### src/rtl/trace_pkg.sv
// rtl/trace_pkg.sv - shared record layout, default watch mask and register indices
package trace_pkg;

  localparam logic [31:0] DEFAULT_WATCH_MASK = 32'h03FF_FF00;

  localparam int REG_ZERO = 0;
  localparam int REG_AT   = 1;
  localparam int REG_T0   = 8;
  localparam int REG_T7   = 15;
  localparam int REG_S0   = 16;
  localparam int REG_S7   = 23;
  localparam int REG_T8   = 24;
  localparam int REG_T9   = 25;
  localparam int REG_K0   = 26;
  localparam int REG_RA   = 31;

  // Record is packed MSB to LSB as {cycle, pc, addr, data}.
  function automatic int rec_width(int cyc_w, int pc_w, int addr_w, int data_w);
    return cyc_w + pc_w + addr_w + data_w;
  endfunction

  function automatic int data_lsb();
    return 0;
  endfunction

  function automatic int addr_lsb(int data_w);
    return data_w;
  endfunction

  function automatic int pc_lsb(int data_w, int addr_w);
    return data_w + addr_w;
  endfunction

  function automatic int cyc_lsb(int data_w, int addr_w, int pc_w);
    return data_w + addr_w + pc_w;
  endfunction

endpackage

### src/rtl/sync_fifo_fwft.sv
// rtl/sync_fifo_fwft.sv - first-word-fall-through FIFO with count-based full/empty
// The head is held in a register so it stays put once the FIFO drains.
module sync_fifo_fwft #(
  parameter int WIDTH = 8,
  parameter int DEPTH = 8,
  localparam int PTR_W = $clog2(DEPTH),
  localparam int CNT_W = PTR_W + 1
) (
  input  logic             clk,
  input  logic             rst_n,
  input  logic             clear,
  input  logic             push,
  input  logic             pop,
  input  logic [WIDTH-1:0] din,
  output logic [WIDTH-1:0] dout,
  output logic [CNT_W-1:0] count,
  output logic             full,
  output logic             empty
);

  logic [WIDTH-1:0] mem_q [DEPTH];
  logic [WIDTH-1:0] mem_d [DEPTH];
  logic [PTR_W-1:0] wr_ptr_q, wr_ptr_d, rd_ptr_q, rd_ptr_d;
  logic [CNT_W-1:0] count_q, count_d;
  logic [WIDTH-1:0] head_q, head_d;
  logic             push_ok, pop_ok;

  assign empty   = (count_q == '0);
  assign full    = (count_q == CNT_W'(DEPTH));
  assign pop_ok  = pop && !empty;
  assign push_ok = push && (!full || pop_ok);

  always_comb begin
    mem_d    = mem_q;
    wr_ptr_d = wr_ptr_q;
    rd_ptr_d = rd_ptr_q;
    count_d  = count_q;
    head_d   = head_q;
    if (clear) begin
      wr_ptr_d = '0;
      rd_ptr_d = '0;
      count_d  = '0;
    end else begin
      if (push_ok) begin
        mem_d[wr_ptr_q] = din;
        wr_ptr_d        = wr_ptr_q + PTR_W'(1);
      end
      if (pop_ok) rd_ptr_d = rd_ptr_q + PTR_W'(1);
      count_d = count_q + CNT_W'(push_ok) - CNT_W'(pop_ok);
      if (count_d != '0) head_d = mem_d[rd_ptr_d];
    end
  end

  always_ff @(posedge clk) begin
    mem_q <= mem_d;
  end

  always_ff @(posedge clk or negedge rst_n) begin
    if (!rst_n) begin
      wr_ptr_q <= '0;
      rd_ptr_q <= '0;
      count_q  <= '0;
      head_q   <= '0;
    end else begin
      wr_ptr_q <= wr_ptr_d;
      rd_ptr_q <= rd_ptr_d;
      count_q  <= count_d;
      head_q   <= head_d;
    end
  end

  assign dout  = head_q;
  assign count = count_q;

endmodule

### src/rtl/regwrite_trace_monitor.sv
// rtl/regwrite_trace_monitor.sv - captures watched WB register writes as timestamped records
// Never stalls the pipeline: when the buffer is full the record is dropped and counted.
module regwrite_trace_monitor
  import trace_pkg::*;
#(
  parameter int DATA_W = 32,
  parameter int PC_W   = 32,
  parameter int ADDR_W = 5,
  parameter int CYC_W  = 16,
  parameter int DEPTH  = 8,
  parameter logic [(2**ADDR_W)-1:0] WATCH_MASK = DEFAULT_WATCH_MASK,
  parameter int DROP_W = 8
) (
  input  logic                                 clk,
  input  logic                                 rst_n,
  input  logic                                 trace_en,
  input  logic                                 clear,
  input  logic                                 wb_we,
  input  logic [ADDR_W-1:0]                    wb_addr,
  input  logic [DATA_W-1:0]                    wb_data,
  input  logic [PC_W-1:0]                      wb_pc,
  output logic                                 out_valid,
  input  logic                                 out_ready,
  output logic [CYC_W+PC_W+ADDR_W+DATA_W-1:0]  out_rec,
  output logic [$clog2(DEPTH):0]               fifo_count,
  output logic                                 overflow,
  output logic [DROP_W-1:0]                    drop_cnt
);

  localparam int REC_W = rec_width(CYC_W, PC_W, ADDR_W, DATA_W);

  logic [CYC_W-1:0]  cyc_q, cyc_d;
  logic [DROP_W-1:0] drop_cnt_q, drop_cnt_d;
  logic              overflow_q, overflow_d;
  logic              capture, pop_fire, drop, fifo_full, fifo_empty;
  logic [REC_W-1:0]  rec_in;

  assign capture  = trace_en && wb_we && (wb_addr != '0) && WATCH_MASK[wb_addr];
  assign pop_fire = !fifo_empty && out_ready;
  assign drop     = capture && fifo_full && !pop_fire;
  assign rec_in   = {cyc_q, wb_pc, wb_addr, wb_data};

  sync_fifo_fwft #(
    .WIDTH (REC_W),
    .DEPTH (DEPTH)
  ) u_fifo (
    .clk   (clk),
    .rst_n (rst_n),
    .clear (clear),
    .push  (capture),
    .pop   (out_ready),
    .din   (rec_in),
    .dout  (out_rec),
    .count (fifo_count),
    .full  (fifo_full),
    .empty (fifo_empty)
  );

  // Clear wins over a drop on the same edge, so a discarded capture is not counted.
  always_comb begin
    cyc_d      = cyc_q + CYC_W'(1);
    drop_cnt_d = drop_cnt_q;
    overflow_d = overflow_q;
    if (clear) begin
      drop_cnt_d = '0;
      overflow_d = 1'b0;
    end else if (drop) begin
      overflow_d = 1'b1;
      if (drop_cnt_q != '1) drop_cnt_d = drop_cnt_q + DROP_W'(1);
    end
  end

  always_ff @(posedge clk or negedge rst_n) begin
    if (!rst_n) begin
      cyc_q      <= '0;
      drop_cnt_q <= '0;
      overflow_q <= 1'b0;
    end else begin
      cyc_q      <= cyc_d;
      drop_cnt_q <= drop_cnt_d;
      overflow_q <= overflow_d;
    end
  end

  assign out_valid = !fifo_empty;
  assign overflow  = overflow_q;
  assign drop_cnt  = drop_cnt_q;

endmodule
### config.mk
export PLATFORM = ihp-sg13g2
export DESIGN_NAME = regwrite_trace_monitor
export DESIGN_NICKNAME = d
export VERILOG_FILES = /design/src/rtl/trace_pkg.sv /design/src/rtl/sync_fifo_fwft.sv /design/src/rtl/regwrite_trace_monitor.sv
export SDC_FILE = /design/constraint.sdc
export NUM_CORES = 2
export LEC_CHECK = 0
export BUFFER_PORTS_ARGS = -buffer_cell sg13g2_buf_2
export CAP_MARGIN = 20
export CORE_MARGIN = 25
export CORE_UTILIZATION = 67
export DETAILED_ROUTE_END_ITERATION = 12
export PLACE_DENSITY = 0.88
export SYNTH_ARGS = -nofsm -noshare
export SYNTH_HDL_FRONTEND = slang
export SYNTH_SLANG_ARGS = --single-unit
### constraint.sdc
create_clock -name clk -period 5.1 [get_ports clk]
set_clock_uncertainty 0.05 [all_clocks]
set_input_delay 0.51 -clock clk [delete_from_list [all_inputs] [get_ports clk]]
set_output_delay 0.51 -clock clk [all_outputs]
set_load 0.01 [all_outputs]
# Word-level counts from Yosys, hierarchy flattened
# Memories as Yosys holds them, arrays and structs flattened.
# Cells that the tools add are included.
# W data, S select, Z words.
op_classes:
  add_sub_neg: 6
  order_cmp: 4
  eq_ne: 2
  n_mux: 20
  bitwise_logic: 3
  n_reduce_logical: 20
ops:
  columns: ["operator", "n"]
  rows:
  - ["$mux W680", 2]
  - ["$bwmux W680", 1]
  - ["$bmux W85 S3", 1]
  - ["$demux W85 S3", 1]
  - ["$mux W85", 3]
  - ["$mux W8", 3]
  - ["$add A16 B1 Y16 const B", 1]
  - ["$mux W3", 5]
  - ["$add A8 B1 Y8 const B", 1]
  - ["$ge A4 B4 Y1 const B", 2]
  - ["$logic_and A1 B1 Y1", 8]
  - ["$ne A8 B8 Y1 const B", 1]
  - ["$not A3 Y4", 2]
  - ["$add A3 B1 Y3 const B", 2]
  - ["$lt A5 B6 Y1 const B", 1]
  - ["$reduce_bool A2 Y1", 3]
  - ["$reduce_bool A5 Y1", 1]
  - ["$add A4 B1 Y4", 1]
  - ["$eq A4 B4 Y1 const B", 1]
  - ["$logic_not A4 Y1", 1]
  - ["$lt A4 B1 Y1 const B", 1]
  - ["$mux W4", 1]
  - ["$reduce_and A2 Y1", 2]
  - ["$reduce_bool A4 Y1", 1]
  - ["other kinds (5)", 9]
totals:
  ff_bits: 800
  mem_bits_ro: 32
  in_bits: 75
  output_inout_bits: 99
  word_cells: 71
  n_memories: 1
mem_list:
  columns: ["name", "words", "word_bits", "read_ports", "rd_clocked_by_memory_dff", "wr", "line", "text"]
  rows:
  - ["(no name shown)", 32, 1, 1, 0, 0, "regwrite_trace_monitor.sv:38", "assign capture = trace_en && wb_we && (wb_addr != '0) && WATCH_MASK[wb_addr];"]

# Logic depth before layout (Yosys ltp)
logic_depth:
  ltp_word: 11
  depth_mapped: 16
  ltp_nobuf: 9

# Modules after synthesis
# Synthesis repeated with hierarchy kept, for this count alone.
unflattened:
  cells_unflattened: 3867
  area_unflattened_um2: 80850.9
by_module_without_submodules:
  columns: ["module", "n_inst", "cells_each", "area_each_um2", "seq_area_each_um2"]
  rows:
  - ["sync_fifo_fwft", 1, 3762, 78811.5, 37966.3]
  - ["regwrite_trace_monitor", 1, 105, 2039.4, 1224.7]

# Worst setup path after synthesis
# OpenSTA, ideal clock, no wires.
synth_timing:
  path_type: "input port to flip-flop"
  start: "in wb_addr[3]"
  end: "reg u_fifo.head_q[75], in the netlist u_fifo.dout[75]"
  setup_time_ps: 119
  t_arrival_ps: 1898
  t_required_ps: 4931
  setup_slack_ps: 3033
  path_stages: 14
  path_buffers: 5
  cell_sequence: "buf_8 and2_1 nor2b_1 buf_16 nor3_2 xnor2_1 or3_1 buf_8 inv_8 o21ai_1 buf_8 buf_8 or4_2 nand3_1"
synth_via:
  elab_chain_cells: 9
  elab_cells_between_ends: 15
  classes_between: "add/sub: 2; mux: 6; reduce/logical: 6; memory: 1"
synth_lines:
  columns: ["item", "line", "text"]
  rows:
  - ["start, declared", "regwrite_trace_monitor.sv:19", "input logic [ADDR_W-1:0] wb_addr,"]
  - ["$mem_v2 Z32 W1 / $reduce_bool A5 Y1 (equally long branches)", null, null]
  - ["$mux W1 (not written as such) / $logic_and A1 B1 Y1 (equally long branches)", "regwrite_trace_monitor.sv:38", null]
  - ["$logic_and A1 B1 Y1 *", "regwrite_trace_monitor.sv:38", null]
  - ["$logic_and A1 B1 Y1 *", "sync_fifo_fwft.sv:31", "assign push_ok = push && (!full || pop_ok);"]
  - ["parallel branches: the longest is 5 deep, another holds $add A4 B1 Y4", null, null]
  - ["end signal, assigned", "sync_fifo_fwft.sv:63", "head_q <= '0;"]
  - ["end signal, assigned", "sync_fifo_fwft.sv:68", "head_q <= head_d;"]
  - ["end, declared", "sync_fifo_fwft.sv:25", "logic [WIDTH-1:0] head_q, head_d;"]
# Every way passes the cells marked *. The select of a mux whose other input is x is not followed.
# A chain may end at the register's enable or synchronous reset.

# Final worst setup path
layout_timing:
  start: "in wb_addr[2]"
  end: "reg u_fifo.mem_q[243] in the netlist's numbering"
layout_via:
  elab_chain_cells: 6
  elab_cells_between_ends: 8
  classes_between: "mux: 3; reduce/logical: 4; memory: 1"
layout_lines:
  columns: ["item", "line", "text"]
  rows:
  - ["$mem_v2 Z32 W1 / $reduce_bool A5 Y1 (equally long branches)", null, null]
  - ["$mux W1 (not written as such) / $logic_and A1 B1 Y1 (equally long branches)", "regwrite_trace_monitor.sv:38", null]
  - ["$logic_and A1 B1 Y1 *", "regwrite_trace_monitor.sv:38", null]
  - ["$logic_and A1 B1 Y1 *", "sync_fifo_fwft.sv:31", null]
  - ["$mux W680 *", "sync_fifo_fwft.sv:44", "if (push_ok) begin"]
  - ["$mux W680 *", "sync_fifo_fwft.sv:39", "if (clear) begin"]
  - ["end signal, assigned", "sync_fifo_fwft.sv:55", "mem_q <= mem_d;"]
  - ["end, declared", "sync_fifo_fwft.sv:21", "logic [WIDTH-1:0] mem_q [DEPTH];"]
# Mark *: on every way between the ends. The rest lies on a longest branch, timed or not. The select of a mux whose other input is x is not followed.

==> results.json <==
{
  "fin_setup_tns_ns": 0,
  "cp_max_fo": 8,
  "drt_iter0_markers": 3073,
  "taps": 0,
  "first_global_vias": 35300,
  "cts.reportedPaths.clkPinSlew_ns": 0.02,
  "avgSynthCellArea_um2": 19.1,
  "p_total_mw": 16.5,
  "criticalPathCategory": "input pin to flop",
  "numPortBuffers": 173,
  "crit_required_ns": 5.26,
  "hold_viol": 0,
  "initial_core_util": 0.682,
  "fmax_ghz": 0.300,
  "slew_headroom": 0.622,
  "ys_ff_latch": 800,
  "fin_crit_sh": 0.654,
  "cts_buffers": 117,
  "fanout_violations": 1,
  "clock_path_buffers": 3,
  "layout.cells.non_filler": 5257,
  "rsz0062_at_grt": "no",
  "synth_ff_type": "dfrbpq_1",
  "die_y_um": 399,
  "worst_hold_slack_ns": 0.251,
  "io-pin-count": 174,
  "route.detailed.drc": 0,
  "post_cts_resized": 0,
  "gp_congestion": 0.533,
  "top_usage_layer": "Metal2",
  "fin_crit_ns": 3.33,
  "core-area_mm2": 0.120,
  "die_w_um": 399,
  "yosys.cell_count.top_type": "dfrbpq_1",
  "holdCritPathClass": "flop to flop",
  "use_metal3": 0.227,
  "fp.dieArea_mm2": 0.159,
  "synth_top_area_frac": 0.480,
  "dp_cells": 5128,
  "finalSetupViolCount": 0,
  "multi_input_area_mm2": 0.0340,
  "seq_area_frac_synth": 0.480,
  "synthCells": 4268,
  "viasPerCell": 6.82,
  "stdcell_area_mm2": 0.0902,
  "final_util": 0.752,
  "fillCellCount": 4626,
  "synth_area_mm2": 0.0817,
  "yosys_warnings": 1,
  "postCtsSetupBuffers": 0,
  "clock-root-buffer": "buf_16",
  "clk_latency_ns": 0.37,
  "ys_types": 45,
  "synth_area_leaders": "dfrbpq_1 (48%), mux2_1 (17%), nor2_1 (3.6%), nand2_1 (3.3%), buf_8 (3.1%)",
  "cts_tree": "built",
  "dpl.hpwl_um": 135000,
  "cts.sinks": 800,
  "grt_use_total": 0.145,
  "powerDensity_mw_per_mm2": 183,
  "htree_levels": 4,
  "first_pass_iters": 5,
  "critPathCaptureType": "flop",
  "vdd_ir_drop_max_mv": 4.50,
  "grt_pass1_wl_um": 272000,
  "setup_slack_ns": 1.77,
  "status": "complete, but fails checks",
  "failed_checks": "max-fanout violations",
  "yosys.area.top_type": "dfrbpq_1",
  "vias": 35800,
  "dp_slack_ns": 1.59,
  "grt-ovfl-total": 0,
  "use_metal4": 0.0145,
  "grt_use_metal2": 0.349,
  "n_antenna_cell": 0,
  "nNetsFinal": 5322,
  "drive_above_1_share": 0.0923,
  "placed_area_mm2": 0.0843,
  "maxCapViolCount": 0,
  "fp-row-count": 91,
  "antenna_found_initial": 0,
  "drv_slew": 0,
  "grt_max_degree": 17,
  "worst_pin_slew_ns": 0.949,
  "crit_path_start_kind": "input pin",
  "arrival_ns": 3.49,
  "drtAntennaViolNets": 0,
  "postCtsHoldBufs": 0,
  "seq_area_mm2": 0.0392,
  "syn_to_final_growth_pct": 10.4,
  "synth_common_cells": "dfrbpq_1 (800), mux2_1 (785), nor2_1 (404), nand2_1 (366), o21ai_1 (224)",
  "wl_per_cell_um": 34.7,
  "power.leakage_nw": 2510,
  "drt_wl_total_um": 183000
}
[per-layer routing]
metal,wire (µm),up-vias
Metal5,898,-
Metal1,-,16800
Metal3,79000,2201
Metal4,15400,96
Metal2,87300,16800
[worst max-delay path: stages]
cell and delay (ns):
buf_2 0.08, nor2_1 0.19, nand2b_1 0.17, buf_1 0.17
buf_1 0.19, nand4_1 0.55, nor2_1 0.73, buf_8 0.24
buf_1 0.23, buf_1 0.23, nand2_1 0.12, o21ai_1 0.07
[flip-flops by register name, indices dropped and copies added (netlist names)]
name             flops
cyc_q               16
drop_cnt             8
overflow             1
u_fifo.count         4
u_fifo.dout         85
u_fifo.mem_q       680
u_fifo.rd_ptr_q      3
u_fifo.wr_ptr_q      3
[cells in the final DEF (no fill, tap or decap), types with 13 or more instances in the layout]
cell type    n
dfrbpq_1   800
mux2_1     785
tiehi      680
buf_1      515
nor2_1     404
nand2_1    366
o21ai_1    224
buf_2      189
nor3_1     178
a221oi_1   135
buf_16     129
a21oi_1    126
inv_1      114
nand3_1    102
nor3_2      95
a22oi_1     54
nor4_1      39
nand4_1     38
a21o_1      36
or4_1       30
and2_1      29
nand3b_1    25
xnor2_1     22
nor2_2      19
nand2b_1    17
nor2b_1     15
or3_1       13
[layout make-up]
cell class	count	area share
Multi-Input combinational cell	2821	0.377
Clock buffer	129	0.0649
Timing Repair Buffer	706	0.0609
Inverter	121	0.00773
Sequential cell	800	0.435
Tie cell	680	0.0547
[report_power, final]
group | internal [mW] | switching (mW)
clock network | 3.67 | 1.91
registers | 9.22 | 0.261
logic | 0.662 | 0.792
total | 13.5 | 2.96
[path summary, 6_finish.rpt]
| kind | startpoint | to | slack [ns] | cells after the start |
|---|---|---|---|---|
| max in group asynchronous | rst_n | u_fifo.dout[8] | 3.28 | 5 |
| worst min register to register | u_fifo.mem_q[192] | u_fifo.mem_q[192] | 0.25 | 2 |
| worst max register to register | u_fifo.count[2] | u_fifo.dout[44] | 1.85 | 12 |
| worst min-delay path | u_fifo.mem_q[192] | u_fifo.mem_q[192] | 0.25 | 2 |
| min in group asynchronous | rst_n | u_fifo.dout[57] | 0.36 | 1 |
| worst max-delay path | wb_addr[2] | u_fifo.mem_q[243] | 1.77 | 12 |
[kinds of logic (layout without fill, tap and decap cells)]
| kind of cell | count (synthesis) | in the layout | synth area share |
|---|---|---|---|
| mux | 793 | 793 | 0.177 |
| compound gates | 582 | 582 | 0.0769 |
| simple gates | 1416 | 1416 | 0.157 |
| buf+inv | 646 | 956 | 0.104 |
| xor+xnor | 30 | 30 | 0.00533 |
| flops | 800 | 800 | 0.480 |
| other cells | 1 | 680 | 0.0000888 |
No activity file was read; power rests on OpenSTA's default activity.
